===== config.mk =====
export PLATFORM = asap7
export DESIGN_NAME = chunk_coordinate_scheduler
export DESIGN_NICKNAME = d
export VERILOG_FILES = /design/src/rtl/chunk_coordinate_scheduler.sv
export SDC_FILE = /design/constraint.sdc
export NUM_CORES = 1
export LEC_CHECK = 0
export BUFFER_PORTS_ARGS = -buffer_cell BUFx2_ASAP7_75t_R
export CAP_MARGIN = 20
export CORE_ASPECT_RATIO = 1.25
export CORE_MARGIN = 1.5
export CORE_UTILIZATION = 51
export CORNER = BC
export CTS_CLUSTER_SIZE = 14
export DETAILED_ROUTE_END_ITERATION = 10
export PLACE_DENSITY = 0.85
export SETUP_SLACK_MARGIN = 40.0
export SLEW_MARGIN = 20
export SYNTH_ARGS = -nofsm -noshare
export SYNTH_HDL_FRONTEND = slang
export SYNTH_SLANG_ARGS = --single-unit

===== constraint.sdc =====
# times in ps, capacitances in fF
create_clock -name clk -period 530 [get_ports clk]
set_input_delay 26.5 -clock clk [delete_from_list [all_inputs] [get_ports clk]]
set_output_delay 26.5 -clock clk [all_outputs]
set_load 2 [all_outputs]

===== src/rtl/chunk_coordinate_scheduler.sv =====
// Walks every (x, y) point of an N x N chunk in row-major order (x fastest),
// emitting one sign-extended coordinate pair per accepted cycle.
module chunk_coordinate_scheduler #(
  parameter int COORD_WIDTH = 32,
  parameter int SIZE_WIDTH  = 16
) (
  input  logic                   clk,
  input  logic                   rst,
  input  logic                   start,
  input  logic                   abort,
  input  logic [COORD_WIDTH-1:0] chunk_x,
  input  logic [COORD_WIDTH-1:0] chunk_y,
  input  logic [SIZE_WIDTH-1:0]  chunk_size,
  input  logic                   out_ready,
  output logic                   ce_out,
  output logic [255:0]           x_out,
  output logic [255:0]           y_out,
  output logic                   busy,
  output logic                   done
);

  typedef enum logic [1:0] {IDLE, RUN, DONE} state_t;

  state_t                 state_q, state_d;
  logic [COORD_WIDTH-1:0] base_x_q, base_x_d;
  logic [COORD_WIDTH-1:0] base_y_q, base_y_d;
  logic [SIZE_WIDTH-1:0]  size_q, size_d;
  logic [SIZE_WIDTH-1:0]  xoff_q, xoff_d;
  logic [SIZE_WIDTH-1:0]  yoff_q, yoff_d;
  logic                   ce_q, ce_d;
  logic [255:0]           x_q, x_d;
  logic [255:0]           y_q, y_d;

  logic [COORD_WIDTH:0]   sum_x, sum_y;
  logic [SIZE_WIDTH-1:0]  last_off;

  // One extra bit of headroom: origin sign-extended, offset zero-extended.
  always_comb begin
    sum_x    = {base_x_q[COORD_WIDTH-1], base_x_q} + (COORD_WIDTH+1)'(xoff_q);
    sum_y    = {base_y_q[COORD_WIDTH-1], base_y_q} + (COORD_WIDTH+1)'(yoff_q);
    last_off = size_q - SIZE_WIDTH'(1);
  end

  always_comb begin
    state_d  = state_q;
    base_x_d = base_x_q;
    base_y_d = base_y_q;
    size_d   = size_q;
    xoff_d   = xoff_q;
    yoff_d   = yoff_q;
    ce_d     = 1'b0;
    x_d      = x_q;
    y_d      = y_q;

    case (state_q)
      IDLE: begin
        if (start) begin
          base_x_d = chunk_x;
          base_y_d = chunk_y;
          size_d   = chunk_size;
          xoff_d   = '0;
          yoff_d   = '0;
          state_d  = (chunk_size != '0) ? RUN : DONE;
        end
      end
      RUN: begin
        if (abort) begin
          state_d = IDLE;
        end else if (out_ready) begin
          ce_d = 1'b1;
          x_d  = {{(256-COORD_WIDTH-1){sum_x[COORD_WIDTH]}}, sum_x};
          y_d  = {{(256-COORD_WIDTH-1){sum_y[COORD_WIDTH]}}, sum_y};
          if (xoff_q == last_off) begin
            xoff_d = '0;
            yoff_d = yoff_q + SIZE_WIDTH'(1);
            if (yoff_q == last_off) begin
              state_d = DONE;
            end
          end else begin
            xoff_d = xoff_q + SIZE_WIDTH'(1);
          end
        end
      end
      DONE: begin
        state_d = IDLE;
      end
      default: begin
        state_d = IDLE;
      end
    endcase
  end

  always_ff @(posedge clk) begin
    if (rst) begin
      state_q  <= IDLE;
      base_x_q <= '0;
      base_y_q <= '0;
      size_q   <= '0;
      xoff_q   <= '0;
      yoff_q   <= '0;
      ce_q     <= 1'b0;
      x_q      <= '0;
      y_q      <= '0;
    end else begin
      state_q  <= state_d;
      base_x_q <= base_x_d;
      base_y_q <= base_y_d;
      size_q   <= size_d;
      xoff_q   <= xoff_d;
      yoff_q   <= yoff_d;
      ce_q     <= ce_d;
      x_q      <= x_d;
      y_q      <= y_d;
    end
  end

  assign ce_out = ce_q;
  assign x_out  = x_q;
  assign y_out  = y_q;
  assign busy   = (state_q != IDLE);
  assign done   = (state_q == DONE);

endmodule


---- Word-level counts from Yosys, hierarchy flattened ----
Index checks and enable logic that the tools add are counted.
cells by class
  add/subtract/negate cells ............... 5
  equal/unequal tests ..................... 11
  muxes and demuxes ....................... 17
  bitwise gates (word level) .............. 2
  reduce and logical (&&, ||, !) cells .... 10
operator list
  cell                     number
  $mux W16                 7
  $add A32 B17 Y33         2
  $pmux W16 S2             2
  $add A16 B1 Y16 const B  2
  $eq A16 B16 Y1           2
  $reduce_bool A16 Y1      1
  $sub A16 B1 Y16 const B  1
  $mux W2                  6
  $ne A3 B3 Y1 const B     3
  $ne A2 B2 Y1 const B     4
  $reduce_and A4 Y1        2
  $reduce_and A5 Y1        1
  $pmux W2 S2              1
  $reduce_bool A2 Y1       2
  $reduce_and A3 Y1        1
  $reduce_or A3 Y1         1
  $eq A2 B1 Y1 const B     1
  $eq A2 B2 Y1 const B     1
  $logic_not A2 Y1         1
  $not A1 Y1               2
  $reduce_and A2 Y1        1
  $mux W1                  1
word-level totals
  register bits after elaboration ......... 181
  bits of input ports ..................... 85
  logic and storage cells ................. 54

---- Depth between registers and ports, before layout ----
Gate-level depths: netlist (run 1).
  word-level depth ........................ 7
  mapped depth ............................ 12
  gate-level depth less buffers ........... 10

---- Worst setup path before layout (run 1) ----
Ideal clock, no wire load.
  path kind ............................... register to output
  start point ............................. register x_out[32] (netlist name)
  end point ............................... output x_out[100]
  data arrival time ....................... 442.5 ps
  data required time ...................... 503.5 ps
  setup slack ............................. 61.0 ps
  stages on the path, launching flop included .. 3
  buffers on the path ..................... 1
  path through ............................ DFFHQNx1 INVx1 BUFx2
RTL lines
  what              RTL line  text
  end: declaration  16        output logic [255:0] x_out,

---- Final worst setup path (run 1) ----
  start point ............................. register size_q[0]
  end point ............................... register xoff_q[11]
on the way
  cells in the longest elaborated chain, start to end .. 6
ends and longest elaborated chain
  what                      RTL line  text
  start: declaration        27        logic [SIZE_WIDTH-1:0] size_q, size_d;
  start signal: assignment  108       size_q <= size_d;
  $sub A16 B1 Y16           41        last_off = size_q - SIZE_WIDTH'(1);
  $eq A16 B16 Y1            73        if (xoff_q == last_off) begin
  $mux W16                  73
  $mux W16                  69        end else if (out_ready) begin
  $mux W16                  67        if (abort) begin
  $pmux W16 S2              55        case (state_q)
  end signal: assignment    109       xoff_q <= xoff_d;
  end: declaration          28        logic [SIZE_WIDTH-1:0] xoff_q, xoff_d;
No other way between the ends. The select of a mux whose other input is x is not followed.
A chain may end at the register's enable or synchronous reset.

==> metrics.txt, run 1 <==
nets=2,014; clock tree sinks=181; Overflow after GRT=0; worst-skew pair later-pin latency=64 ps; prevailing post-synth register cell=DFFHQNx1; unrepaired setup endpoints after global routing=false; Tcrit/Tclk final=0.7516; RePlAce Congestion=0.5821; Inserted Diodes=0; P per Cell Area=7035 nW/um^2; area share of the largest cell type after synthesis=0.2703; Peak VDD IR=3646 uV; detailed-placement wirelength estimate=3.996 mm; Final Hold Viols=0; CTS Buffer Depth=2; Slew Limit Fails=0; Pleak=0.1578 uW; Post-synth ARST share=0; Post-CTS Repair Setup Buffers=0; die footprint=510.0 um^2; Fin Setup TNS=0 ps; Net Sw Frac=0.2592; Mapped Nets=1,823; Post-Syn Area=195.3 um^2; pin count of the biggest net entering global routing=207; Total GRT Usage=0.1167; Die Y=24.88 um; final number of setup-violating endpoints=0; Port Buffers=599; hold_buf cts=113; Worst Path Required=585 ps; Initial Utilization=0.5183; sequential area share after synthesis=0.2703; Crit Path Class=register to register; share of layout cells above drive strength 1=0.5918; CP max FO=21; Mean Syn Cell Area=0.1125 um^2; clk slew on worst S/H paths=12 ps; drt drc=0; Reg power frac=0.376; H-tree lvl count=4; first-pass GRT wire length=7.629 mm; max cap viols=0; drt total wl=5.292 mm; CTS buffer count=17; clk_skew=8.443 ps; Peak Freq=2511 MHz; synth-to-layout area growth=13.52%; cell taking the most area after synthesis=DFFHQNx1; wire per inst=2.520 um; Syn Inst Count=1,736; CTS tree=done; fillcell total=1,802; post-DR vias/cell=7.243; Final Critical Period=398.3 ps; Slew @ Worst Pin=193.6 ps; # IOs=600; Sw Pwr=404.2 uW; Site Rows=80; Internal=1155 uW; logic gate share of total power=0.195; Ys Warns=1; Initial DRC Count=338; Rel. slew slack=0.3950; Clk pwr share=0.429; run status=completed; crit path DAT=454 ps; Total Power=1560 uW; hold crit path type=primary input to register; DR pass1 iterations=7; Final ANT Viol Nets=0; CTS root buf=BUFx8; Seq cells post-synth=181; Yosys cell types=42; crit start category=register; vias in the first global route=13.79k; Die X=20.50 um; area of the core=376.7 um^2; synth cell count leaders=BUFx2, DFFHQNx1, INVx1; largest cells by area after synthesis=DFFHQNx1, BUFx2, OA211x2; cts repair resizes=0; most common cell in the netlist=BUFx2; CP endpoint kind=register; total number of vias=15.21k
metal layers:
metal  vias up  wire length [um]  global-route usage
M3        1369              2491              0.2438
M7           -                 0                   0
M5           2               345             0.04102
M2        7761              1680              0.2308
M4         342               772             0.05312
M1        5736                 -                   -
M6           0                 2                   0
registers in the layout, summed over array words and instances (netlist names):
| name | count |
|---|---|
| base_x_q | 32 |
| base_y_q | 32 |
| ce_out | 1 |
| size_q | 16 |
| state_q | 2 |
| x_out | 33 |
| xoff_q | 16 |
| y_out | 33 |
| yoff_q | 16 |
path summary, 6_finish.rpt:
kind                                                 from                         to  slack [ps]  cells after the start
worst max-delay path               size_q[0]$_SDFFE_PP0P_    xoff_q[11]$_SDFFE_PP0P_         132                      8
worst min-delay path                          chunk_x[30]  base_x_q[30]$_SDFFE_PP0P_           2                      3
worst max register to register     size_q[0]$_SDFFE_PP0P_    xoff_q[11]$_SDFFE_PP0P_         132                      8
worst min register to register  base_x_q[29]$_SDFFE_PP0P_     x_out[29]$_SDFFE_PP0P_          46                      2
logic make-up (layout without fill, tap and decap cells):
family,count (synthesis),after routing,share of synthesized area
AOI/OAI and AO/OA,315,315,0.1867
xor gates and xnor gates,107,107,0.08802
adders and majority gates,25,25,0.01755
buffers and inverters,693,897,0.2398
DFF,181,181,0.2703
and+or+nand+nor,415,415,0.1977
layout by cell type, fill, tap and decap left out, types with 10 or more instances in the layout:
cell type,synthesis,routed
AND2x2,32,32
AND3x1,48,48
AND4x1,15,15
AND5x1,10,10
AO21x1,66,66
AO32x1,10,10
AOI21x1,15,15
BUFx16f,0,18
BUFx2,548,718
DFFHQNx1,181,181
INVx1,136,133
MAJx2,23,23
NAND2x1,94,93
NOR2x1,40,40
OA211x2,132,132
OA21x2,35,35
OAI21x1,21,21
OR2x2,40,39
OR3x1,83,83
OR4x1,24,24
OR5x1,13,13
XNOR2x2,57,57
XOR2x2,48,48
worst max-delay path, cell delays in order (launching register included):
cell and delay, ps:
DFFHQNx1 60, AND4x2 48, AND3x2 36, XNOR2x1 21, XNOR2x2 27, OR5x1 33, OR4x1 72, AND3x1 56
AND2x2 29
metrics by stage:
stage                     area (um^2)  worst slack (ps)  utilization  hold WS (ps)  std cells
final                           221.7             131.7       0.5884         1.873       2100
after global routing            221.7             129.0       0.5884       0.06044       2100
after CTS                       221.0             139.8       0.5866       0.01257       2094
after detailed placement        204.1             139.5       0.5419         45.74       1949
after global placement          203.8             145.4       0.5410         45.66       1948
after floorplan                 195.3             61.00            -         37.58       1736
cell type report:
| cell class | instances | area, um^2 | share of cell area |
|---|---|---|---|
| inverters | 136 | 6.022 | 0.02716 |
| flip-flops and latches | 181 | 52.78 | 0.2381 |
| well taps | 160 | 4.666 | 0.02105 |
| repair buffers | 729 | 53.84 | 0.2429 |
| clock buffers | 27 | 7.975 | 0.03597 |
| clock inverters | 5 | 0.6415 | 0.002894 |
| multi-input cells | 862 | 95.76 | 0.4320 |
power groups by stage:
stage	registers, uW	logic (uW)	clock network, uW
3_3_place_gp	599	280	0
6_report	586	305	669
5_1_grt	587	315	686
2_1_floorplan	589	270	0
4_1_cts	586	302	669
3_5_place_dp	600	283	0
No activity file was read; power rests on OpenSTA's default activity.
==> run 2, diff against run 1 <==
- ABC_AREA: unset -> 1
- CORE_UTILIZATION: 51 -> 47
- PLACE_DENSITY: 0.85 -> 0.82
- clock period: 530 -> 364 ps (I/O delays scaled with it)
==> run 2 against run 1 <==
Effect of this change:
- global-route usage decreased by 0.78 points
- routed wire length increased by 3.3%
- critical path type unchanged
- design area increased by 12%
- combinational power increased by 130%
- area after synthesis increased by 6.2%
==> metrics.txt, run 2 <==
run status=completed; area of the core=435.1 um^2; post-synthesis simple-gate area fraction=0.1763; Mean Syn Cell Area=0.1105 um^2; clk_skew=8.243 ps; Inserted Diodes=0; CTS buffer count=17; drt drc=0; Sw Pwr=769.2 uW; Slew Limit Fails=0; Net Sw Frac=0.3132; CP max FO=16; Internal=1686 uW; total number of vias=15.84k; logic gate share of total power=0.285; Post-Syn Area=207.5 um^2; synth-to-layout area growth=19.17%; Final ANT Viol Nets=0; largest cells by area after synthesis=DFFHQNx1, BUFx2, OA21x2; Inst Count DP=2,145; unrepaired setup endpoints after global routing=false; worst r2r path cells=13; share of layout cells above drive strength 1=0.5730; Peak VDD IR=5423 uV; final core occ=0.5682; Tcrit/Tclk final=0.8564; M2 Use GR=0.2048; Die Y=26.49 um; Pleak=0.1699 uW; Port Buffers=599; post-DR vias/cell=6.531; Post-synth ARST share=0; Peak Freq=3208 MHz; clk slew on worst S/H paths=12 ps; XOR/XNOR share of the synthesized area=0.09122; M4 GRT Util=0.04234; Slew @ Worst Pin=266.1 ps; GRT M3 Usage=0.2441; most common cell in the netlist=BUFx2; Overflow after GRT=0; Initial Utilization=0.4768; P per Cell Area=9932 nW/um^2; RePlAce Congestion=0.5776; nets=2,327; Crit Path Class=register to register; Site Rows=86; pin count of the biggest net entering global routing=225; post-synthesis adder-cell area fraction=0.007660; Ys Warns=1; detailed-placement wirelength estimate=4.275 mm; area share of the largest cell type after synthesis=0.2544; final number of setup-violating endpoints=0; prevailing post-synth register cell=DFFHQNx1; worst-skew pair later-pin latency=65 ps; sequential area share after synthesis=0.2544; drt total wl=5.467 mm; wire per inst=2.254 um; CTS root buf=BUFx8; Yosys cell types=33; Mapped Nets=1,965; H-tree lvl count=4; max cap viols=0; Clk pwr share=0.369; Rel. slew slack=0.1683; clock tree sinks=181; CTS tree=done; vias in the first global route=15.00k; leading cell types in the layout, fill and taps excluded=BUFx2, INVx1, OA21x2; hold crit path type=primary input to register; Die X=21.79 um; die footprint=577.2 um^2; hold path cells=4; cell taking the most area after synthesis=DFFHQNx1; first-pass GRT wire length=8.092 mm; synth cell count leaders=BUFx2, INVx1, OA21x2; CTS Buffer Depth=2; combinational family with the most area after synthesis=compound AO/OA/AOI/OAI gates; Total GRT Usage=0.1089; Seq cells post-synth=181; commonest non-fill, non-tap cell in the layout=BUFx2; CP endpoint kind=register; fillcell total=2,088; Final Hold Viols=0; crit start category=register; Syn Inst Count=1,878; DR pass1 iterations=4; Reg power frac=0.346; Total Power=2455 uW; crit path DAT=359 ps; compound-gate portion of the synthesized area=0.2397; Final Critical Period=311.7 ps; Initial DRC Count=234; # IOs=600; Fin Setup TNS=0 ps; Worst Path Required=411 ps; Non-Filler Instances=2,425; GRT Max-Usage Layer=M3
[run 2: changes by cell type after synthesis, sizes merged, moves of 30 or more]
cell   before  now
AND3       50   19
AO21       66  102
AOI21      15  107
BUF       557  527
INV       136  202
NOR2       40  128
OA21       35  193
OA211     132    2
OAI21      21   64
OR2        40    4
OR3        83    2
XNOR2      58   10
XOR2       49  108
[run 2: critical path, cell delays in order, from the launching register on]
cell and delay [ps]:
DFFHQNx2 54, NAND2x2 19, NOR2x2 25, NAND2x2 18, BUFx6f 19, NOR2x1 9
XOR2x2 27, XOR2x2 27, INVx1 9, NAND3x1 13, OAI21x1 9, AO21x1 18
BUFx4f 30, NOR2x1 12
[run 2: what timing repair did]
| item | CTS | global route |
|---|---|---|
| endpoints found under the setup margin | 26 | 26 |
| gates cloned | 0 | 0 |
| hold endpoints to repair | 84 | 0 |
| hold buffers | 241 | 0 |
| resized for setup | 0 | 3 |
| pin swaps | 1 | 1 |
| setup buffers | 3 | 2 |
[run 2: final cells by class]
| type | count | area, um^2 | share of cell area |
|---|---|---|---|
| timing repair buffer | 870 | 65.11 | 0.2634 |
| clock inverter | 9 | 1.925 | 0.007784 |
| inverter | 202 | 8.952 | 0.03621 |
| sequential | 181 | 52.79 | 0.2135 |
| clock buffer | 23 | 6.561 | 0.02654 |
| tap | 172 | 5.016 | 0.02029 |
| multi-input combinational | 968 | 106.9 | 0.4323 |
[run 2: power by group through the flow]
| stage | Combinational, uW | Clock, uW | Sequential, uW |
|---|---|---|---|
| floorplan | 581 | 0 | 862 |
| global placement | 619 | 0 | 871 |
| detailed placement | 627 | 0 | 872 |
| CTS | 699 | 911 | 850 |
| global route | 728 | 938 | 851 |
| finish | 699 | 907 | 849 |
[run 2: path summary, 6_finish.rpt]
check,startpoint,end,slack [ps]
min,chunk_size[9],size_q[9]$_SDFFE_PP0P_,3
max reg2reg,size_q[2]$_SDFFE_PP0P_,xoff_q[3]$_SDFFE_PP0P_,52
max,size_q[2]$_SDFFE_PP0P_,xoff_q[3]$_SDFFE_PP0P_,52
min reg2reg,base_y_q[20]$_SDFFE_PP0P_,y_out[20]$_SDFFE_PP0P_,44
[run 2: per-stage QoR]
step                worst slack, ps  instance area, um^2  hold slack [ps]
floorplan                     55.70                207.5            23.77
global placement              34.85                219.8            35.31
detailed placement            35.23                219.9            35.34
CTS                           45.53                246.4          0.01488
global route                  41.87                247.2           0.3353
finish                        52.27                247.2            2.678
[run 2: per-layer routing]
layer | up-vias | wire length (um)
M1 | 6230 | -
M2 | 8184 | 1802
M3 | 1104 | 2829
M4 | 314 | 589
M5 | 4 | 243
M6 | 2 | 1
M7 | - | 0
[run 2: logic make-up (layout without fill, tap and decap cells)]
logic type	count (synthesis)	in the layout
XOR/XNOR	118	118
flip-flops	181	181
AO/OA/AOI/OAI	473	473
buffers and inverters	729	1104
adder cells (fa/ha/maj)	11	11
AND/OR/NAND/NOR	366	366
==> run 3, diff against run 2 <==
- CORE_UTILIZATION: 47 -> 48
- CTS_BUF_LIST: unset -> BUFx4_ASAP7_75t_R BUFx8_ASAP7_75t_R
- PLACE_DENSITY: 0.82 -> 0.88
==> run 3 against run 2 <==
Effect of this change:
- clock power decreased by 36%
- sequential share of layout area increased by 0.74 points
- worst setup slack got worse by 2.6 ps
- critical path depth unchanged
- total power decreased by 14%
- first-iteration DRC count decreased by 22%
- register-to-register slack got worse by 3 ps
- routed wire length decreased by 1.7%
- maximum frequency decreased by 0.83%
- design area decreased by 3.4%
- clock-buffer cell count decreased by 5
- clock skew decreased by 1.1 ps
==> metrics.txt, run 3 (synthesized netlist as in run 2, its figures left out) <==
Peak VDD IR=3934 uV; Critical Path Start=size_q[3]$_SDFFE_PP0P_; Fin Setup TNS=0 ps; Overflow after GRT=0; Site Rows=85; Peak Freq=3181 MHz; reg2reg setup slack=50 ps; Worst path depth=13; RePlAce Congestion=0.5882; clock tree sinks=181; crit-path cells=NAND2x2 > NOR2x2 > NAND2x2 > BUFx6f > NOR2x1 > XOR2x2 > XOR2x2 > INVx1 > NAND3x1 > OAI21x1 > BUFx3 > NAND3x1 > AOI21x1; run status=completed; # IOs=600; unrepaired setup endpoints after global routing=false; worst-skew pair later-pin latency=54 ps; hold crit path type=primary input to register; crit path DAT=359 ps; Rel. slew slack=0.4750; Worst Path Required=409 ps; Final Hold Viols=0; CTS buffer count=17; leading cell types in the layout, fill and taps excluded=BUFx2, INVx1, OA21x2; pin count of the biggest net entering global routing=225; Tcrit/Tclk final=0.8636; share of layout cells above drive strength 1=0.5616; drt drc=0; DR pass1 iterations=4; Pleak=0.1625 uW; slowest CP cell=DFFHQNx1; Inst Count DP=2,140; Total GRT Usage=0.1094; Non-Filler Cell Area, Final=238.9 um^2; Max stage delay on crit path=53 ps; Final ANT Viol Nets=0; CTS root buf=BUFx8; wire per inst=2.276 um; Initial DRC Count=182; commonest non-fill, non-tap cell in the layout=BUFx2; max cap viols=0; post-DR vias/cell=6.712; Crit Path Class=register to register; Final Critical Period=314.4 ps; Port Buffers=599; detailed-placement wirelength estimate=4.215 mm; Inserted Diodes=0; Crit path max-delay family=simple AND/OR/NAND/NOR gates; Die X=21.59 um; first-pass GRT wire length=8.052 mm; die footprint=566.7 um^2; synth-to-layout area growth=15.17%; H-tree lvl count=4; Die Y=26.24 um; CTS tree=done; Slew @ Worst Pin=168.0 ps; CP max FO=16; crit start category=register; nets=2,266; CTS Buffer Depth=2; Non-Filler Instances=2,362; drt total wl=5.376 mm; crit path capture=yoff_q[6]$_SDFFE_PP0P_; final number of setup-violating endpoints=0; Total Power=2103 uW; Fin Hold WS=4.237 ps; clk_skew=7.138 ps; Slew Limit Fails=0; P per Cell Area=8800 nW/um^2; r2r endpoint=yoff_q[6]$_SDFFE_PP0P_; total number of vias=15.85k; CP endpoint kind=register; worst path bufs/invs=3; placed cell areas=219.4 um^2; worst r2r path cells=13; Worst R2R Start=size_q[3]$_SDFFE_PP0P_; area of the core=426.3 um^2; clk slew on worst S/H paths=18 ps; Initial Utilization=0.4866; vias in the first global route=14.95k
[run 3: metal layers]
metal  wire [um]  vias to the layer above  GRT usage
M1             -                     6108          -
M2          1717                     8192     0.2114
M3          2729                     1188     0.2447
M4           645                      365    0.03250
M5           284                        0    0.03819
M6             0                        0          0
M7             0                        -          0
[run 3: cell type report]
class | count | area, um^2
flip-flops and latches | 181 | 52.79
clock buffers | 18 | 3.149
well taps | 170 | 4.957
multi-input cells | 968 | 106.9
clock inverters | 14 | 2.085
repair buffers | 809 | 60.11
inverters | 202 | 8.952
fillers | 1919 | 187.4
[run 3: where the power goes]
| part | switching [uW] | total (uW) | internal, uW |
|---|---|---|---|
| Combinational | 356 | 679 | 323 |
| Clock | 324 | 578 | 254 |
| Sequential | 41.9 | 846 | 804 |
| Total | 721 | 2100 | 1380 |
[run 3: what timing repair did]
item / in CTS / in global routing
endpoints found under the setup margin: 14 / 23
hold endpoints to repair: 80 / 0
setup buffers: 3 / 2
hold buffers: 184 / 0
pin swaps: 1 / 0
resized for setup: 0 / 2
[run 3: how the worst min path moves through the flow]
stage / cells after the start / endpoint / startpoint / slack (ps)
finish: 3 / state_q[1]$_SDFFE_PP0P_ / start / 4
CTS: 4 / base_x_q[19]$_SDFFE_PP0P_ / chunk_x[19] / 0.008
detailed placement: 2 / base_y_q[21]$_SDFFE_PP0P_ / chunk_y[21] / 35
global route: 3 / state_q[1]$_SDFFE_PP0P_ / start / 0.3
floorplan: 1 / base_x_q[28]$_SDFFE_PP0P_ / chunk_x[28] / 24
global placement: 2 / base_y_q[21]$_SDFFE_PP0P_ / chunk_y[21] / 35
[run 3: worst min-delay path, stage by stage]
cell     delay (ps)
BUFx2            12
OA221x2          24
AND2x2           13
[run 3: stage by stage]
| step | util | setup WS [ps] |
|---|---|---|
| after global routing | 0.5604 | 42.31 |
| final | 0.5604 | 49.65 |
| after detailed placement | 0.5146 | 41.22 |
| after CTS | 0.5592 | 44.20 |
| after global placement | 0.5141 | 36.08 |
| after floorplan | - | 55.70 |
